$ cat src/rtl/image_pkg.sv
// Shared types, image defaults and UART timing helper for the image loader slice.
package image_pkg;

    localparam int IMG_W          = 128;
    localparam int IMG_H          = 128;
    localparam int IMG_NUM_PIXELS = IMG_W * IMG_H;
    localparam int IMG_ADDR_W     = 14;

    // RX state encoding kept as plain constants so older blocks can compare against it.
    typedef logic [2:0] rx_state_t;
    localparam rx_state_t RX_IDLE      = 3'd0;
    localparam rx_state_t RX_START     = 3'd1;
    localparam rx_state_t RX_DATA      = 3'd2;
    localparam rx_state_t RX_PARITY    = 3'd3;
    localparam rx_state_t RX_STOP      = 3'd4;
    localparam rx_state_t RX_WAIT_HIGH = 3'd5;

    function automatic int clks_per_bit(input int clk_freq, input int baud);
        return clk_freq / baud;
    endfunction

endpackage

$ cat src/rtl/uart_image_loader_if.sv
// Input-memory write bus driven by the UART image loader.
interface uart_image_loader_if #(
    parameter int ADDR_W = 14
);
    logic [ADDR_W-1:0] addressin;
    logic [7:0]        input_pixel;
    logic              pixel_we;
    logic              transfer_done;

    modport master (output addressin, output input_pixel, output pixel_we, output transfer_done);
    modport slave  (input  addressin, input  input_pixel, input  pixel_we, input  transfer_done);
endinterface

$ cat src/rtl/uart_rx_core.sv
// UART receiver: 2-flop synchroniser, mid-bit sampling FSM, 1-cycle rx_valid / rx_err strobes.
// Even parity bit checked only when UART_PARITY_EN is defined (8E1), otherwise 8N1.
module uart_rx_core
    import image_pkg::*;
#(
    parameter int CLKS_PER_BIT = 868
) (
    input  logic       clk,
    input  logic       rst,
    input  logic       rx,
    output logic [7:0] rx_byte,
    output logic       rx_valid,
    output logic       rx_err,
    output logic       busy
);
    localparam int CNT_W = $clog2(CLKS_PER_BIT);
    localparam logic [CNT_W-1:0] FULL = CNT_W'(CLKS_PER_BIT - 1);
    localparam logic [CNT_W-1:0] HALF = CNT_W'(CLKS_PER_BIT / 2 - 1);

    // [1:0] is the synchroniser proper; [2] only delays for falling-edge detection.
    logic [2:0]       sync_reg;
    rx_state_t        state_reg, state_next;
    logic [CNT_W-1:0] cnt_reg, cnt_next;
    logic [2:0]       bit_reg, bit_next;
    logic [7:0]       shift_reg, shift_next;
    logic             par_err_reg, par_err_next;
    logic             rx_s, fall;

    assign rx_s = sync_reg[1];
    assign fall = sync_reg[2] & ~sync_reg[1];

    always_ff @(posedge clk or negedge rst) begin
        if (!rst) begin
            sync_reg    <= 3'b111;
            state_reg   <= RX_IDLE;
            cnt_reg     <= '0;
            bit_reg     <= '0;
            shift_reg   <= '0;
            par_err_reg <= 1'b0;
        end else begin
            sync_reg    <= {sync_reg[1:0], rx};
            state_reg   <= state_next;
            cnt_reg     <= cnt_next;
            bit_reg     <= bit_next;
            shift_reg   <= shift_next;
            par_err_reg <= par_err_next;
        end
    end

    always_comb begin
        state_next   = state_reg;
        cnt_next     = cnt_reg + 1'b1;
        bit_next     = bit_reg;
        shift_next   = shift_reg;
        par_err_next = par_err_reg;
        rx_valid     = 1'b0;
        rx_err       = 1'b0;
        case (state_reg)
            RX_IDLE: begin
                cnt_next     = '0;
                par_err_next = 1'b0;
                if (fall) state_next = RX_START;
            end
            RX_START: begin
                if (cnt_reg == HALF) begin
                    cnt_next   = '0;
                    bit_next   = '0;
                    state_next = rx_s ? RX_IDLE : RX_DATA;
                end
            end
            RX_DATA: begin
                if (cnt_reg == FULL) begin
                    cnt_next   = '0;
                    shift_next = {rx_s, shift_reg[7:1]};
                    bit_next   = bit_reg + 3'd1;
                    if (bit_reg == 3'd7) begin
`ifdef UART_PARITY_EN
                        state_next = RX_PARITY;
`else
                        state_next = RX_STOP;
`endif
                    end
                end
            end
`ifdef UART_PARITY_EN
            RX_PARITY: begin
                if (cnt_reg == FULL) begin
                    cnt_next     = '0;
                    par_err_next = rx_s ^ (^shift_reg);
                    state_next   = RX_STOP;
                end
            end
`endif
            RX_STOP: begin
                if (cnt_reg == FULL) begin
                    cnt_next = '0;
                    if (rx_s) begin
                        rx_valid   = ~par_err_reg;
                        rx_err     = par_err_reg;
                        state_next = RX_IDLE;
                    end else begin
                        rx_err     = 1'b1;
                        state_next = RX_WAIT_HIGH;
                    end
                end
            end
            RX_WAIT_HIGH: begin
                cnt_next = '0;
                if (rx_s) state_next = RX_IDLE;
            end
            default: state_next = RX_IDLE;
        endcase
    end

    assign rx_byte = shift_reg;
    assign busy    = (state_reg != RX_IDLE);

endmodule

$ cat src/rtl/uart_image_loader.sv
// Loads a NUM_PIXELS grayscale image from UART into input memory, then raises transfer_done.
// Define UART_PARITY_EN to expect an even-parity bit in every frame.
module uart_image_loader
    import image_pkg::*;
#(
    parameter int CLK_FREQ   = 100000000,
    parameter int BAUD       = 115200,
    parameter int NUM_PIXELS = IMG_NUM_PIXELS,
    parameter int ADDR_W     = IMG_ADDR_W
) (
    input  logic                   clk,
    input  logic                   rst,
    input  logic                   uart_rx,
    input  logic                   restart,
    uart_image_loader_if.master    mem,
    output logic                   frame_error,
    output logic                   busy
);
    localparam int CLKS_PER_BIT = clks_per_bit(CLK_FREQ, BAUD);
    localparam logic [ADDR_W-1:0] LAST = ADDR_W'(NUM_PIXELS - 1);

    logic [7:0]        rx_byte;
    logic              rx_valid, rx_err;
    logic [ADDR_W-1:0] cnt_reg, addr_reg;
    logic [7:0]        pixel_reg;
    logic              we_reg, done_reg, ferr_reg;
    logic              last_pending;

    uart_rx_core #(.CLKS_PER_BIT(CLKS_PER_BIT)) u_rx (
        .clk      (clk),
        .rst      (rst),
        .rx       (uart_rx),
        .rx_byte  (rx_byte),
        .rx_valid (rx_valid),
        .rx_err   (rx_err),
        .busy     (busy)
    );

    // The final strobe is still on the bus while done is being raised; block writes then too.
    assign last_pending = we_reg && (addr_reg == LAST);

    always_ff @(posedge clk or negedge rst) begin
        if (!rst) begin
            cnt_reg   <= '0;
            addr_reg  <= '0;
            pixel_reg <= '0;
            we_reg    <= 1'b0;
            done_reg  <= 1'b0;
            ferr_reg  <= 1'b0;
        end else begin
            we_reg <= 1'b0;
            if (restart) begin
                cnt_reg  <= '0;
                addr_reg <= '0;
                done_reg <= 1'b0;
                ferr_reg <= 1'b0;
            end else begin
                if (rx_err) ferr_reg <= 1'b1;
                if (last_pending) done_reg <= 1'b1;
                if (rx_valid && !done_reg && !last_pending) begin
                    we_reg    <= 1'b1;
                    addr_reg  <= cnt_reg;
                    pixel_reg <= rx_byte;
                    if (cnt_reg != LAST) cnt_reg <= cnt_reg + 1'b1;
                end
            end
        end
    end

    assign mem.addressin     = addr_reg;
    assign mem.input_pixel   = pixel_reg;
    assign mem.pixel_we      = we_reg;
    assign mem.transfer_done = done_reg;
    assign frame_error       = ferr_reg;

endmodule

$ cat src/flat_wrapper.sv
// flat-port wrapper written by rule: the top's interface ports become plain ports
module uart_image_loader_flat import image_pkg::*;
#(
    parameter int CLK_FREQ   = 100000000,
    parameter int BAUD       = 115200,
    parameter int NUM_PIXELS = IMG_NUM_PIXELS,
    parameter int ADDR_W     = IMG_ADDR_W
)
  (clk, rst, uart_rx, restart, frame_error, busy, mem_addressin, mem_input_pixel, mem_pixel_we, mem_transfer_done);
  uart_image_loader_if #(.ADDR_W(ADDR_W)) mem_i ();
  input  logic clk;
  input  logic rst;
  input  logic uart_rx;
  input  logic restart;
  output logic frame_error;
  output logic busy;
  output wire logic [$bits(mem_i.addressin)-1:0] mem_addressin;
  output wire logic [$bits(mem_i.input_pixel)-1:0] mem_input_pixel;
  output wire logic [$bits(mem_i.pixel_we)-1:0] mem_pixel_we;
  output wire logic [$bits(mem_i.transfer_done)-1:0] mem_transfer_done;
  assign mem_addressin = mem_i.addressin;
  assign mem_input_pixel = mem_i.input_pixel;
  assign mem_pixel_we = mem_i.pixel_we;
  assign mem_transfer_done = mem_i.transfer_done;
  uart_image_loader #(.CLK_FREQ(CLK_FREQ), .BAUD(BAUD), .NUM_PIXELS(NUM_PIXELS), .ADDR_W(ADDR_W)) u_core (.clk(clk), .rst(rst), .uart_rx(uart_rx), .restart(restart), .mem(mem_i), .frame_error(frame_error), .busy(busy));
endmodule
$ cat config.mk
export PLATFORM = ihp-sg13g2
export DESIGN_NAME = uart_image_loader_flat
export DESIGN_NICKNAME = d
export VERILOG_FILES = /design/src/rtl/image_pkg.sv /design/src/rtl/uart_image_loader_if.sv /design/src/rtl/uart_rx_core.sv /design/src/rtl/uart_image_loader.sv /design/src/flat_wrapper.sv
export SDC_FILE = /design/constraint.sdc
export NUM_CORES = 1
export LEC_CHECK = 0
export BUFFER_PORTS_ARGS = -buffer_cell sg13g2_buf_2
export CAP_MARGIN = 25
export CORE_AREA = 18 18 127 130
export DETAILED_ROUTE_END_ITERATION = 10
export DIE_AREA = 0 0 145 148
export GPL_ROUTABILITY_DRIVEN = 0
export GPL_TIMING_DRIVEN = 0
export PLACE_DENSITY = 0.7
export SYNTH_ARGS = -nofsm -noshare
export SYNTH_HDL_FRONTEND = slang
export SYNTH_SLANG_ARGS = --single-unit
export TNS_END_PERCENT = 50
$ cat constraint.sdc
create_clock -name clk -period 2 [get_ports clk]
set_clock_uncertainty 0.1 [all_clocks]
set_input_delay 0.4 -clock clk [delete_from_list [all_inputs] [get_ports clk]]
set_output_delay 0.4 -clock clk [all_outputs]
set_load 0.1 [all_outputs]
After elaboration in Yosys (flattened, before gate mapping)
Index checks and enable logic that the tools add are counted.
Word-level totals
  flip-flop bits (word level): 66
  input bits: 4
  output and inout bits: 26
  word-level logic and storage cells: 83
Operators by class
  add/sub/neg operators: 3
  eq/ne operators: 15
  mux-type cells: 32
  bitwise gates (word level): 3
  reduce and logical (&&, ||, !) cells: 19
Operators with widths (number)
  2-to-1 mux 14 bit: 5
  one-hot mux 10 bit (3 select lines): 1
  2-to-1 mux 3 bit: 9
  2-to-1 mux 10 bit: 2
  one-hot mux 3 bit (5 select lines): 1
  adder 14 x 1 -> 14 bit, second input constant: 1
  == test 14 bit, second input constant: 1
  != test 14 bit, second input constant: 1
  2-to-1 mux 1 bit: 12
  != test 2 bit, second input constant: 6
  adder 10 x 1 -> 10 bit, second input constant: 1
  == test 10 bit, second input constant: 1
  == test 10 x 9 -> 1 bit, second input constant: 1
  nonzero test 2 bit: 5
  == test 3 bit, second input constant: 3
  one-hot mux 3 bit (2 select lines): 1
  AND reduction 2 bit: 3
  AND reduction 6 bit: 1
  OR reduction 2 bit: 2
  adder 3 x 1 -> 3 bit, second input constant: 1
  == test 3 x 1 -> 1 bit, second input constant: 1
  == test 3 x 2 -> 1 bit, second input constant: 1
  logical AND 1 bit: 3
  zero test 3 bit: 1
  other kinds (6): 8

Depth between registers and ports, before layout
Gate-level depths: netlist of the first run.
  word-level depth: 7
  depth in mapped cells: 9
  depth with buffers taken out: 6

Cells and area by module
Synthesis of the first run repeated with hierarchy kept, for this count alone.
Second synthesis, totals
  cells, all modules: 310
  area total of the unflattened synthesis: 5733.4 µm²
Modules (own cells, without submodules)
  uart_image_loader: instances 1, cells an instance 179, area an instance 3333.1 µm², sequential area each 1910.6 µm²
  uart_rx_core: instances 1, cells an instance 131, area an instance 2400.4 µm², sequential area each 1322.7 µm²

Least setup slack after synthesis of the first run
OpenSTA, ideal clock, no wires.
  path kind: register to register
  from: register u_core.addr_reg[9] (netlist: u_core.mem.addressin[9])
  to: register u_core.cnt_reg[11]
  library setup time: 0.138 ns
  arrival: 1.319 ns
  data required time: 1.762 ns
  path slack: 0.442 ns
  stages on the path, launching flop included: 8
  path buffers: 2
  period minus slack after synthesis: 1.558 ns
  path through: dfrbpq_1 > nand4_1 > nor4_1 > nor2_1 > and3_1 > buf_1 > buf_2 > a221oi_1
On the way
  longest elaborated chain between the ends: 6
RTL lines
  from (decl): line uart_image_loader.sv:24  | logic [ADDR_W-1:0] cnt_reg, addr_reg;
  from (signal assigned): line uart_image_loader.sv:62  | addr_reg <= cnt_reg;
  == test 14 bit: line uart_image_loader.sv:40  | assign last_pending = we_reg && (addr_reg == LAST);
  logical AND 1 bit: line uart_image_loader.sv:40
  zero test 1 bit: line uart_image_loader.sv:60  | if (rx_valid && !done_reg && !last_pending) begin
  logical AND 1 bit: line uart_image_loader.sv:60
  nonzero test 2 bit (no source line)
  AND reduction 2 bit (no source line)
  to (signal assigned): line uart_image_loader.sv:64  | if (cnt_reg != LAST) cnt_reg <= cnt_reg + 1'b1;
  to (decl): line uart_image_loader.sv:24
Every way passes these cells.
A chain may end at the register's enable or synchronous reset.

Worst setup path in the final report of the first run
  from: register u_core.u_rx.state_reg[2]
  to: register u_core.cnt_reg[9]
On the way
  longest elaborated chain between the ends: 6
RTL lines
  from (decl): line uart_rx_core.sv:22  | rx_state_t state_reg, state_next;
  from (signal assigned): line uart_rx_core.sv:42  | state_reg <= state_next;
  == test 3 bit: line uart_rx_core.sv:58  | case (state_reg)
  2-to-1 mux 1 bit: line uart_rx_core.sv:58
  logical AND 1 bit (2 in series): line uart_image_loader.sv:60
  nonzero test 2 bit (no source line)
  AND reduction 2 bit (no source line)
Every way passes these cells.

==> summary.txt, run 1 <==
Run
  • Maxcap violations: 0

Critical path
  • Crit path kind: flip-flop to flip-flop
  • R2r startpoint: u_core.u_rx.state_reg[2]$_DFFE_PN0P_
  • R2R Setup Slk: 0.25 ns
  • CP required: 2.11 ns
  • Worst path slowest cell: dfrbpq_1
  • Worst Setup EP: u_core.cnt_reg[9]$_DFFE_PN0P_
  • Cells on worst reg2reg path: 11
  • CP Launch Point: u_core.u_rx.state_reg[2]$_DFFE_PN0P_
  • Critical-path cell list: buf_4, buf_1, nand2b_1, nor3_1, and3_1, nand3_1, buf_8, buf_16, buf_1, or3_1, a21oi_2
  • CP Max Fanout: 8
  • Largest stage delay on the critical path: 0.18 ns
  • Crit path launch type: flip-flop
  • Cell family with most CP delay: simple AND/OR/NAND/NOR gates
  • WP data arrival: 1.86 ns
  • CP Depth: 11
  • CP endpoint kind: flip-flop
  • Crit path buffers/inverters: 5
  • Most used cell, CP: buf_1
  • Worst R2R End: u_core.cnt_reg[9]$_DFFE_PN0P_

Placed design
  • Worst slack, placed: 0.273 ns
  • DPL Wire Length: 7060 um
  • Inst Count DP: 368
  • IO Port Bufs: 28
  • Placement Cell Area: 6170 um2

STA
  • Setup WS post-layout: 0.247 ns
  • Final period utilization: 87.6%
  • RSZ-0062 raised after global routing: false
  • Clock period minus worst slack: 1.75 ns
  • Setup violations, final: 0
  • Max Clock Freq: 570 MHz
  • Fin Setup TNS: 0 ns
  • Fin. Hold Viols: 0
  • Tightest Pin Transition: 0.282 ns
  • Slew headroom: 88.7%
  • Pins over their fanout limit: 1
  • Max Slew Vio Count: 0

Global route
  • Vias in the first global route: 2593
  • Largest net degree at the start of global routing: 17
  • Initial antenna violation count: 0
  • Global-route wire length before repair: 15800 um
  • Gr usage total: 6.62%
  • Grt ovf: 0

Outcome
  • Status: finished with violations
  • Failing checks: max-fanout violations

Yosys
  • YS warnings: 1
  • Synth top area share: 56.3%
  • Gate Count Post-Synth: 316
  • Leading area contributor after synthesis: dfrbpq_1
  • Synth Cell Area: 5750 um2
  • Top post-synthesis cells by area: dfrbpq_1 (56%), mux2_1 (5.7%), nand2_1 (4.9%)
  • Post-Syn Nets: 320
  • Yosys reg bits: 66
  • Synth cell types: 33
  • Syn Area/Cell: 18.2 um2
  • Register area share after synthesis: 56.3%

Drt
  • Initial DRT Pass Iterations: 4
  • Via count: 2504
  • DRT iter0 DRCs: 107
  • DR WL Metal3: 4330 um
  • Routed wire length: 9640 um
  • Routed Metal4 length: 125 um
  • WL per Instance: 24.2 um
  • Antenna viol nets, final: 0
  • Vias per cell: 6.28
  • WL Metal2: 5180 um
  • Residual DRC: 0

Cells and area
  • Register area: 3230 um2
  • Design area: 6640 um2
  • Final non-filler cell total: 399
  • Fraction of layout cells with a size suffix above 1: 15.5%
  • Fillcell total: 664
  • Commonest cells after routing, fill and taps aside: dfrbpq_1 (66), nand2_1 (39), buf_2 (32)
  • Area growth syn-to-layout: 15.6%
  • Commonest non-fill, non-tap cell in the layout: dfrbpq_1
  • Area of the multi-input gates: 2220 um2
  • Nets: 391
  • Ant. Diodes: 0

Floorplanning
  • Initial Util: 48.3%
  • FP Rows: 29
  • Die area: 21500 um2
  • Die Y: 148 um
  • Core area: 11900 um2
  • Die Span X: 145 um
  • Tap Count: 0
  • # IOs: 30

Clock tree
  • CTS tree: built
  • Reg clk slew, reported paths: 0.03 ns
  • CTS H-tree depth: 4
  • Root Buffer: buf_4
  • Sink Count: 66
  • Total CTS buffers: 17
  • Clock Path Buffers: 2
  • Hold Buf Count CTS: 0
  • CTS resizes: 0
  • Clock Latency Late Sink: 0.33 ns
  • Setup bufs post-CTS: 0

Power
  • Max VDD drop: 0.00424 V
  • Power density cells: 481 nW/um2
  • Leak pwr: 358 nW

Min path
  • Hold crit path type: primary input to flip-flop
[per-layer routing]
layer   global-route usage, %  vias up  share of wire (%)
Metal3                   10.1       29                 45
Metal2                   17.3     1172                 54
Metal1                      -     1301                  -
Metal4                      0        2                1.3
Metal5                      0        -               0.11
[layout make-up]
type	count	area share, %
Sequential cell	66	48.7
Multi-Input combinational cell	218	33.4
Timing Repair Buffer	52	6.45
Clock buffer	17	5.90
Buffer	16	3.14
Inverter	16	1.31
Clock inverter	14	1.15
[Yosys cell counts]
cell,n
a21oi_1,28
a21oi_2,1
a221oi_1,2
a22oi_1,1
and2_1,3
and3_1,4
and4_1,5
and4_2,1
buf_1,7
buf_16,1
buf_2,4
buf_4,2
buf_8,2
dfrbpq_1,66
inv_1,16
mux2_1,18
nand2_1,39
nand2_2,1
nand2b_1,5
nand3_1,11
nand3b_1,1
nand4_1,12
nor2_1,27
nor2_2,4
nor2b_1,5
nor3_1,11
nor3_2,1
nor4_1,3
o21ai_1,18
or3_1,6
or4_1,2
xnor2_1,5
xor2_1,4
[cell families (layout without fill, tap and decap cells)]
family          after synthesis  count (layout)  share of synthesized area [%]
buf+inv                      32             115                           5.15
flops                        66              66                           56.3
xor+xnor                      9               9                           2.27
compound gates               50              50                           8.21
mux                          18              18                           5.68
simple gates                141             141                           22.4
[report_power, final]
part / total, W / switching, W / internal, W
logic: 0.000319 / 0.000204 / 0.000114
clock network: 0.00101 / 0.000387 / 0.000623
registers: 0.00187 / 0.0000200 / 0.00185
total: 0.00319 / 0.000612 / 0.00258
[stage by stage]
step	hold WS (ns)	util (%)	power, W
floorplan	0.0836	-	0.00211
global placement	0.0860	50.5	0.00218
detailed placement	0.0876	51.9	0.00220
CTS	0.0572	55.9	0.00322
global route	0.0425	55.9	0.00331
finish	0.0699	55.9	0.00320
[worst min path at each step]
stage	startpoint	endpoint	slack [ns]	depth (start not counted)
CTS	uart_rx	u_core.u_rx.sync_reg[0]$_DFF_PN1_	0.06	2
global placement	u_core.u_rx.sync_reg[0]$_DFF_PN1_	u_core.u_rx.sync_reg[1]$_DFF_PN1_	0.09	0
floorplan	u_core.u_rx.sync_reg[0]$_DFF_PN1_	u_core.u_rx.sync_reg[1]$_DFF_PN1_	0.08	0
detailed placement	u_core.u_rx.sync_reg[0]$_DFF_PN1_	u_core.u_rx.sync_reg[1]$_DFF_PN1_	0.09	0
global route	uart_rx	u_core.u_rx.sync_reg[0]$_DFF_PN1_	0.04	2
finish	uart_rx	u_core.u_rx.sync_reg[0]$_DFF_PN1_	0.07	2
Note: power is estimated with default switching activity, not from simulation.
==> run 2, diff against run 1 <==
Settings changed: ABC_AREA set to 1, CORE_AREA 18 18 127 130 to 18 18 125 128, DIE_AREA 0 0 145 148 to 0 0 143 146, PLACE_DENSITY 0.7 to 0.71.
==> run 2 against run 1 <==
Effect of this change:
- the run still ends with max-fanout violations unresolved
- total power about the same
- sequential share of layout area grew 0.99 points
- count of clock-buffer cells in the layout is the same
- fmax down 5.7%
- critical path type unchanged
- non-clock buffer count shrank 10
- critical endpoint is now u_core.cnt_reg[12]$_DFFE_PN0P_
- synthesized cell count is 16% higher
- wire length decreased by 1.8%
==> summary.txt, run 2 <==
STA
  • Tightest Pin Transition: 0.237 ns (was 0.282 ns)
  • Clock period minus worst slack: 1.86 ns (was 1.75 ns)
  • Fin Setup TNS: 0 ns (unchanged)
  • Final period utilization: 93.0% (was 87.6%)
  • Slew headroom: 90.6% (was 88.7%)
  • Max Slew Vio Count: 0 (unchanged)
  • Pins over their fanout limit: 1 (unchanged)
  • Fin. Hold Viols: 0 (unchanged)
  • Setup violations, final: 0 (unchanged)
  • Max Clock Freq: 538 MHz (was 570 MHz)

Global route
  • Gr usage total: 6.68% (was 6.62%)
  • Global-route wire length before repair: 15500 um (was 15800 um)
  • Grt ovf: 0 (unchanged)
  • Largest net degree at the start of global routing: 17 (unchanged)
  • Vias in the first global route: 2622 (was 2593)
  • Initial antenna violation count: 0 (unchanged)

Yosys
  • Synth cell types: 23 (was 33)
  • Top-count cell post-synth: nand2_1 (was dfrbpq_1)
  • Leading area contributor after synthesis: dfrbpq_1 (unchanged)
  • Synth Cell Area: 5600 um2 (was 5750 um2)
  • Post-Syn Nets: 369 (was 320)
  • Register area share after synthesis: 57.7% (was 56.3%)
  • Syn Area/Cell: 15.4 um2 (was 18.2 um2)
  • List of most frequent post-synthesis cells: nand2_1 (88), dfrbpq_1 (66), inv_1 (49), nor2_1 (49), o21ai_1 (36) (was dfrbpq_1 (66), nand2_1 (39), a21oi_1 (28), nor2_1 (27))
  • Main flop type after synthesis: dfrbpq_1 (unchanged)
  • Gate Count Post-Synth: 365 (was 316)
  • Yosys reg bits: 66 (unchanged)
  • Top post-synthesis cells by area: dfrbpq_1 (58%), nand2_1 (11%), nor2_1 (6.3%) (was dfrbpq_1 (56%), mux2_1 (5.7%), nand2_1 (4.9%))
  • Synth top area share: 57.7% (was 56.3%)
  • YS warnings: 1 (unchanged)

Drt
  • WL per Instance: 21.2 um (was 24.2 um)
  • Residual DRC: 0 (unchanged)
  • Via count: 2580 (was 2504)
  • Initial DRT Pass Iterations: 4 (unchanged)
  • DRT iter0 DRCs: 178 (was 107)
  • Antenna viol nets, final: 0 (unchanged)
  • Vias per cell: 5.78 (was 6.28)
  • Routed wire length: 9470 um (was 9640 um)

Clock tree
  • CTS H-tree depth: 4 (unchanged)
  • Clock Latency Late Sink: 0.33 ns (about the same)
  • CTS tree: built (unchanged)
  • Clock Path Buffers: 2 (unchanged)
  • Total CTS buffers: 17 (unchanged)
  • Hold Buf Count CTS: 0 (unchanged)
  • Sink Count: 66 (unchanged)
  • Reg clk slew, reported paths: 0.03 ns (about the same)
  • Root Buffer: buf_4 (unchanged)

Outcome
  • Failing checks: max-fanout violations (unchanged)
  • Status: finished with violations (unchanged)

Power
  • Leak pwr: 333 nW (was 358 nW)
  • Max VDD drop: 0.00633 V (was 0.00424 V)
  • Total power draw: 0.00319 W (was 0.00320 W)
  • Power density cells: 490 nW/um2 (was 481 nW/um2)

Cells and area
  • Fillcell total: 598 (was 664)
  • Area growth syn-to-layout: 16.2% (was 15.6%)
  • Commonest cells after routing, fill and taps aside: nand2_1 (88), dfrbpq_1 (66), inv_1 (63) (was dfrbpq_1 (66), nand2_1 (39), buf_2 (32))
  • Fraction of layout cells with a size suffix above 1: 13.0% (was 15.5%)
  • Area of the multi-input gates: 2040 um2 (was 2220 um2)
  • Final non-filler cell total: 446 (was 399)
  • Ant. Diodes: 0 (unchanged)
  • Commonest non-fill, non-tap cell in the layout: nand2_1 (was dfrbpq_1)
  • Register area: 3230 um2 (unchanged)
  • Nets: 438 (was 391)

Floorplanning
  • FP Rows: 28 (was 29)
  • Core area: 11300 um2 (was 11900 um2)
  • Die Y: 146 um (was 148 um)
  • Die Span X: 143 um (was 145 um)
  • Tap Count: 0 (unchanged)
  • Initial Util: 49.7% (was 48.3%)
  • Die area: 20900 um2 (was 21500 um2)
  • # IOs: 30 (unchanged)

Placed design
  • IO Port Bufs: 29 (was 28)
  • Inst Count DP: 412 (was 368)
  • DPL Wire Length: 7070 um (was 7060 um)

Critical path
  • CP required: 2.11 ns (about the same)
  • R2R Setup Slk: 0.14 ns (was 0.25 ns)
  • WP data arrival: 1.97 ns (was 1.86 ns)
  • Critical-path cell list: nand2_2, nor3_2, nand4_1, buf_2, nor2_2, nand3_1, nor3_2, nand3_1, nand2_2, buf_8, buf_2, nand2_1, nand2_1 (was buf_4, buf_1, nand2b_1, nor3_1, and3_1, nand3_1, buf_8, buf_16, buf_1, or3_1, a21oi_2)
  • CP endpoint kind: flip-flop (unchanged)
  • Cells on worst reg2reg path: 13 (was 11)
  • CP Max Fanout: 8 (unchanged)
  • Worst R2R End: u_core.cnt_reg[12]$_DFFE_PN0P_ (was u_core.cnt_reg[9]$_DFFE_PN0P_)
  • Crit path launch type: flip-flop (unchanged)
  • Crit path kind: flip-flop to flip-flop (unchanged)
  • R2r startpoint: u_core.cnt_reg[0]$_DFFE_PN0P_ (was u_core.u_rx.state_reg[2]$_DFFE_PN0P_)
  • Largest stage delay on the critical path: 0.22 ns (was 0.18 ns)
  • Worst path slowest cell: dfrbpq_1 (unchanged)

Min path
  • Worst Hold Path EP: u_core.u_rx.sync_reg[0]$_DFF_PN1_ (unchanged)
  • Hold Crit Depth: 2 (unchanged)
  • Hold crit path type: primary input to flip-flop (unchanged)
  • Hold path startpoint: uart_rx (unchanged)

Run
  • Maxcap violations: 0 (unchanged)
[run 2: logic make-up (layout without fill, tap and decap cells)]
| kind of cell | Yosys count | in the layout | share of synthesized area, % |
|---|---|---|---|
| AOI/OAI and AO/OA | 41 | 41 | 6.67 |
| buffers and inverters | 57 | 138 | 6.22 |
| DFF | 66 | 66 | 57.7 |
| muxes | 1 | 1 | 0.324 |
| and+or+nand+nor | 200 | 200 | 29.1 |
[run 2: through the flow]
stage                     utilization (%)  instance area, um2  setup WS [ns]  hold slack (ns)
after floorplan                         -                5600          0.421           0.0836
after global placement               52.0                5870          0.320           0.0844
after detailed placement             53.2                6000         0.0961           0.0877
after CTS                            57.3                6470         0.0494           0.0606
after global routing                 57.7                6510        -0.0126           0.0385
final                                57.7                6510          0.141           0.0773
[run 2: layer usage]
layer   up-vias  routed length [um]  global-route usage (%)
Metal1     1378                   -                       -
Metal2     1153                5260                    17.2
Metal3       49                3990                    10.2
Metal4        0                 217                       0
Metal5        -                   0                       0
[run 2: critical path: cells and delay by family, from the launching register on]
family / cells / cell delay [ns]
AND/OR/NAND/NOR: 10 / 1.10
flip-flops: 1 / 0.22
buffers and inverters: 3 / 0.32
[run 2: how the worst max path moves through the flow]
| stage | startpoint | end | depth (start not counted) |
|---|---|---|---|
| after detailed placement | u_core.cnt_reg[0]$_DFFE_PN0P_ | u_core.cnt_reg[11]$_DFFE_PN0P_ | 12 |
| after floorplan | u_core.mem.addressin[3]$_DFFE_PN0P_ | u_core.mem.addressin[4]$_DFFE_PN0P_ | 8 |
| after global placement | u_core.cnt_reg[0]$_DFFE_PN0P_ | u_core.cnt_reg[12]$_DFFE_PN0P_ | 11 |
| after global routing | u_core.cnt_reg[0]$_DFFE_PN0P_ | u_core.cnt_reg[8]$_DFFE_PN0P_ | 13 |
| after CTS | u_core.cnt_reg[0]$_DFFE_PN0P_ | u_core.cnt_reg[12]$_DFFE_PN0P_ | 12 |
| final | u_core.cnt_reg[0]$_DFFE_PN0P_ | u_core.cnt_reg[12]$_DFFE_PN0P_ | 13 |
[run 2: area by class of cell]
cell class,instances,share of cell area (%)
buffer,8,1.25
clock buffer,17,6.02
clock inverter,14,1.17
inverter,49,4.10
multi-input combinational,242,31.4
sequential,66,49.7
timing repair buffer,50,6.44
[run 2: what timing repair did]
action | 4_1_cts | 5_1_grt
setup buffers | 0 | 3
resized for setup | 0 | 3
setup endpoints to repair | 0 | 10
[run 2: where the power goes]
part / internal [W] / switching, W
logic: 0.0000814 / 0.000236
clock network: 0.000622 / 0.000378
registers: 0.00185 / 0.0000274
==> run 3, diff against run 2 <==
Settings changed: BUFFER_PORTS_ARGS -buffer_cell sg13g2_buf_2 to unset, DONT_BUFFER_PORTS set to 1, PLACE_DENSITY 0.71 to 0.67.
==> run 3 against run 2 <==
Effect of this change:
- the run still ends with max-fanout violations unresolved
- sequential share of layout area up 2.7 points
- fmax grew 3.7%
- core utilization down 2.5 points
- cell area fell by 4.3%
- count of clock-buffer cells in the layout unchanged
- sequential cell count unchanged
- die area unchanged
- clock power is essentially flat
- critical endpoint is now u_core.cnt_reg[4]$_DFFE_PN0P_
- highest routed layer unchanged
==> summary.txt, run 3 (synthesis gave the netlist of run 2 again) <==
Drt
  • Vias per cell: 5.93 (was 5.78)
  • WL per Instance: 21.7 um (was 21.2 um)
  • Antenna viol nets, final: 0 (unchanged)
  • Routed wire length: 8940 um (was 9470 um)
  • Via count: 2436 (was 2580)
  • Residual DRC: 0 (unchanged)
  • DRT iter0 DRCs: 136 (was 178)
  • Initial DRT Pass Iterations: 4 (unchanged)

STA
  • Tightest Pin Transition: 0.602 ns (was 0.237 ns)
  • Clock period minus worst slack: 1.79 ns (was 1.86 ns)
  • Max Clock Freq: 558 MHz (was 538 MHz)
  • Final period utilization: 89.7% (was 93.0%)
  • RSZ-0062 raised after global routing: true
  • Fin. Hold Viols: 0 (unchanged)
  • Pins over their fanout limit: 1 (unchanged)
  • Slew headroom: 76.0% (was 90.6%)
  • Max Slew Vio Count: 0 (unchanged)
  • Setup violations, final: 0 (unchanged)

Placed design
  • IO Port Bufs: 0 (was 29)
  • Placement Cell Area: 5660 um2 (was 6000 um2)
  • Inst Count DP: 372 (was 412)
  • DPL Wire Length: 6480 um (was 7070 um)

Power
  • Max VDD drop: 0.00434 V (was 0.00633 V)
  • Gate power share: 8.1% (was 9.9%)
  • Leak pwr: 343 nW (was 333 nW)
  • Sw power: 0.000619 W (was 0.000641 W)
  • Power density cells: 508 nW/um2 (was 490 nW/um2)
  • Switching share of power: 19.6% (was 20.1%)
  • Clk pwr share: 31.7% (was 31.3%)
  • Seq pwr share: 60.2% (was 58.7%)
  • Cell-internal power: 0.00254 W (was 0.00255 W)
  • Total power draw: 0.00316 W (was 0.00319 W)

Global route
  • GRT Metal3 Usage: 10.0% (was 10.2%)
  • Largest net degree at the start of global routing: 67 (was 17)
  • Gr usage total: 6.32% (was 6.68%)
  • Grt ovf: 0 (unchanged)
  • Metal2 Use GR: 15.8% (was 17.2%)
  • Vias in the first global route: 2427 (was 2622)
  • Initial antenna violation count: 0 (unchanged)
  • GR peak layer: Metal2 (unchanged)
  • Metal4 GRT Util: 0% (unchanged)
  • Global-route wire length before repair: 14700 um (was 15500 um)

Clock tree
  • Clock Latency Late Sink: 0.33 ns (about the same)
  • Reg clk slew, reported paths: 0.03 ns (about the same)
  • CTS H-tree depth: 4 (unchanged)
  • Sink Count: 66 (unchanged)
  • Root Buffer: buf_4 (unchanged)
  • Clock Path Buffers: 2 (unchanged)
  • CTS tree: built (unchanged)
  • Total CTS buffers: 17 (unchanged)

Floorplanning
  • # IOs: 30 (unchanged)
  • Die Y: 146 um (unchanged)
  • Core area: 11300 um2 (unchanged)
  • Die Span X: 143 um (unchanged)
  • Die area: 20900 um2 (unchanged)
  • Initial Util: 49.7% (unchanged)
  • FP Rows: 28 (unchanged)
  • Tap Count: 0 (unchanged)

Critical path
  • Worst Setup EP: u_core.cnt_reg[4]$_DFFE_PN0P_ (was u_core.cnt_reg[12]$_DFFE_PN0P_)
  • Worst R2R End: u_core.cnt_reg[4]$_DFFE_PN0P_ (was u_core.cnt_reg[12]$_DFFE_PN0P_)
  • Cells on worst reg2reg path: 12 (was 13)
  • CP required: 2.11 ns (about the same)
  • Crit path kind: flip-flop to flip-flop (unchanged)
  • R2R Setup Slk: 0.21 ns (was 0.14 ns)
  • CP Max Fanout: 8 (unchanged)
  • Crit path launch type: flip-flop (unchanged)
  • CP Launch Point: u_core.cnt_reg[0]$_DFFE_PN0P_ (unchanged)
  • R2r startpoint: u_core.cnt_reg[0]$_DFFE_PN0P_ (unchanged)
  • WP data arrival: 1.91 ns (was 1.97 ns)
  • CP endpoint kind: flip-flop (unchanged)

Cells and area
  • Nets: 403 (was 438)
  • Fraction of layout cells with a size suffix above 1: 10.2% (was 13.0%)
  • Commonest cells after routing, fill and taps aside: nand2_1 (88), inv_1 (63), dfrbpq_1 (51) (was nand2_1 (88), dfrbpq_1 (66), inv_1 (63))
  • Final non-filler cell total: 411 (was 446)
  • Area growth syn-to-layout: 11.1% (was 16.2%)
  • Design area: 6230 um2 (was 6510 um2)
  • Ant. Diodes: 0 (unchanged)
  • Commonest non-fill, non-tap cell in the layout: nand2_1 (unchanged)

Outcome
  • Status: finished with violations (unchanged)
  • Failing checks: max-fanout violations (unchanged)

Min path
  • Hold crit path type: primary input to flip-flop (unchanged)

Run
  • Maxcap violations: 0 (unchanged)
-- run 3: power by group through the flow --
stage                     sequential (W)  clock (W)  combinational (W)
after floorplan                  0.00191          0           0.000204
after global placement           0.00192          0           0.000246
after detailed placement         0.00192          0           0.000251
after CTS                        0.00190    0.00102           0.000252
after global routing             0.00191    0.00109           0.000284
final                            0.00190    0.00100           0.000256
-- run 3: timing repair --
action	CTS	global route
hold endpoints to repair	0	1
hold buffers	0	1
gates resized for setup	0	17
endpoints found under the setup margin	0	18
setup buffers	0	7
-- run 3: worst min-delay path by stage --
stage / start / to / slack [ns] / depth (start not counted)
finish: restart / u_core.mem.pixel_we$_DFF_PN0_ / 0.04 / 1
CTS: uart_rx / u_core.u_rx.sync_reg[0]$_DFF_PN1_ / 0.004 / 1
floorplan: u_core.u_rx.sync_reg[0]$_DFF_PN1_ / u_core.u_rx.sync_reg[1]$_DFF_PN1_ / 0.08 / 0
detailed placement: u_core.u_rx.sync_reg[0]$_DFF_PN1_ / u_core.u_rx.sync_reg[1]$_DFF_PN1_ / 0.09 / 0
global route: restart / u_core.mem.pixel_we$_DFF_PN0_ / 0.009 / 1
global placement: u_core.u_rx.sync_reg[0]$_DFF_PN1_ / u_core.u_rx.sync_reg[1]$_DFF_PN1_ / 0.09 / 0
-- run 3: metal layers --
| layer | routed length (um) | up-vias |
|---|---|---|
| Metal5 | 0 | - |
| Metal4 | 224 | 0 |
| Metal3 | 3870 | 43 |
| Metal2 | 4850 | 1082 |
| Metal1 | - | 1311 |
-- run 3: layout make-up --
| cell class | count | area [um2] |
|---|---|---|
| flip-flops and latches | 66 | 3260 |
| repair buffers | 15 | 120 |
| multi-input cells | 242 | 2030 |
| clock inverters | 14 | 76.2 |
| plain buffers | 8 | 81.6 |
| fillers | 634 | 5050 |
| inverters | 49 | 267 |
| clock buffers | 17 | 392 |
-- run 3: critical path, cell delays in order (launching register included) --
cell and delay, ns:
dfrbpq_1 0.22, nand2_2 0.09, nor3_2 0.15, nand4_1 0.21, nor2_2 0.11, nand3_1 0.16
nor3_2 0.15, nand3_1 0.11, nand2_2 0.08, buf_8 0.09, buf_2 0.11, nand2_1 0.06
nand2_1 0.04
-- run 3: stage by stage --
stage | hold slack [ns] | util [%] | TNS (ns) | setup WS, ns
2_1_floorplan | 0.0836 | - | 0 | 0.421
3_3_place_gp | 0.0851 | 49.7 | 0 | 0.178
3_5_place_dp | 0.0850 | 50.1 | 0 | 0.0920
4_1_cts | 0.00378 | 54.3 | 0 | 0.0616
5_1_grt | 0.00897 | 55.2 | -0.00428 | -0.00344
6_report | 0.0370 | 55.2 | 0 | 0.206
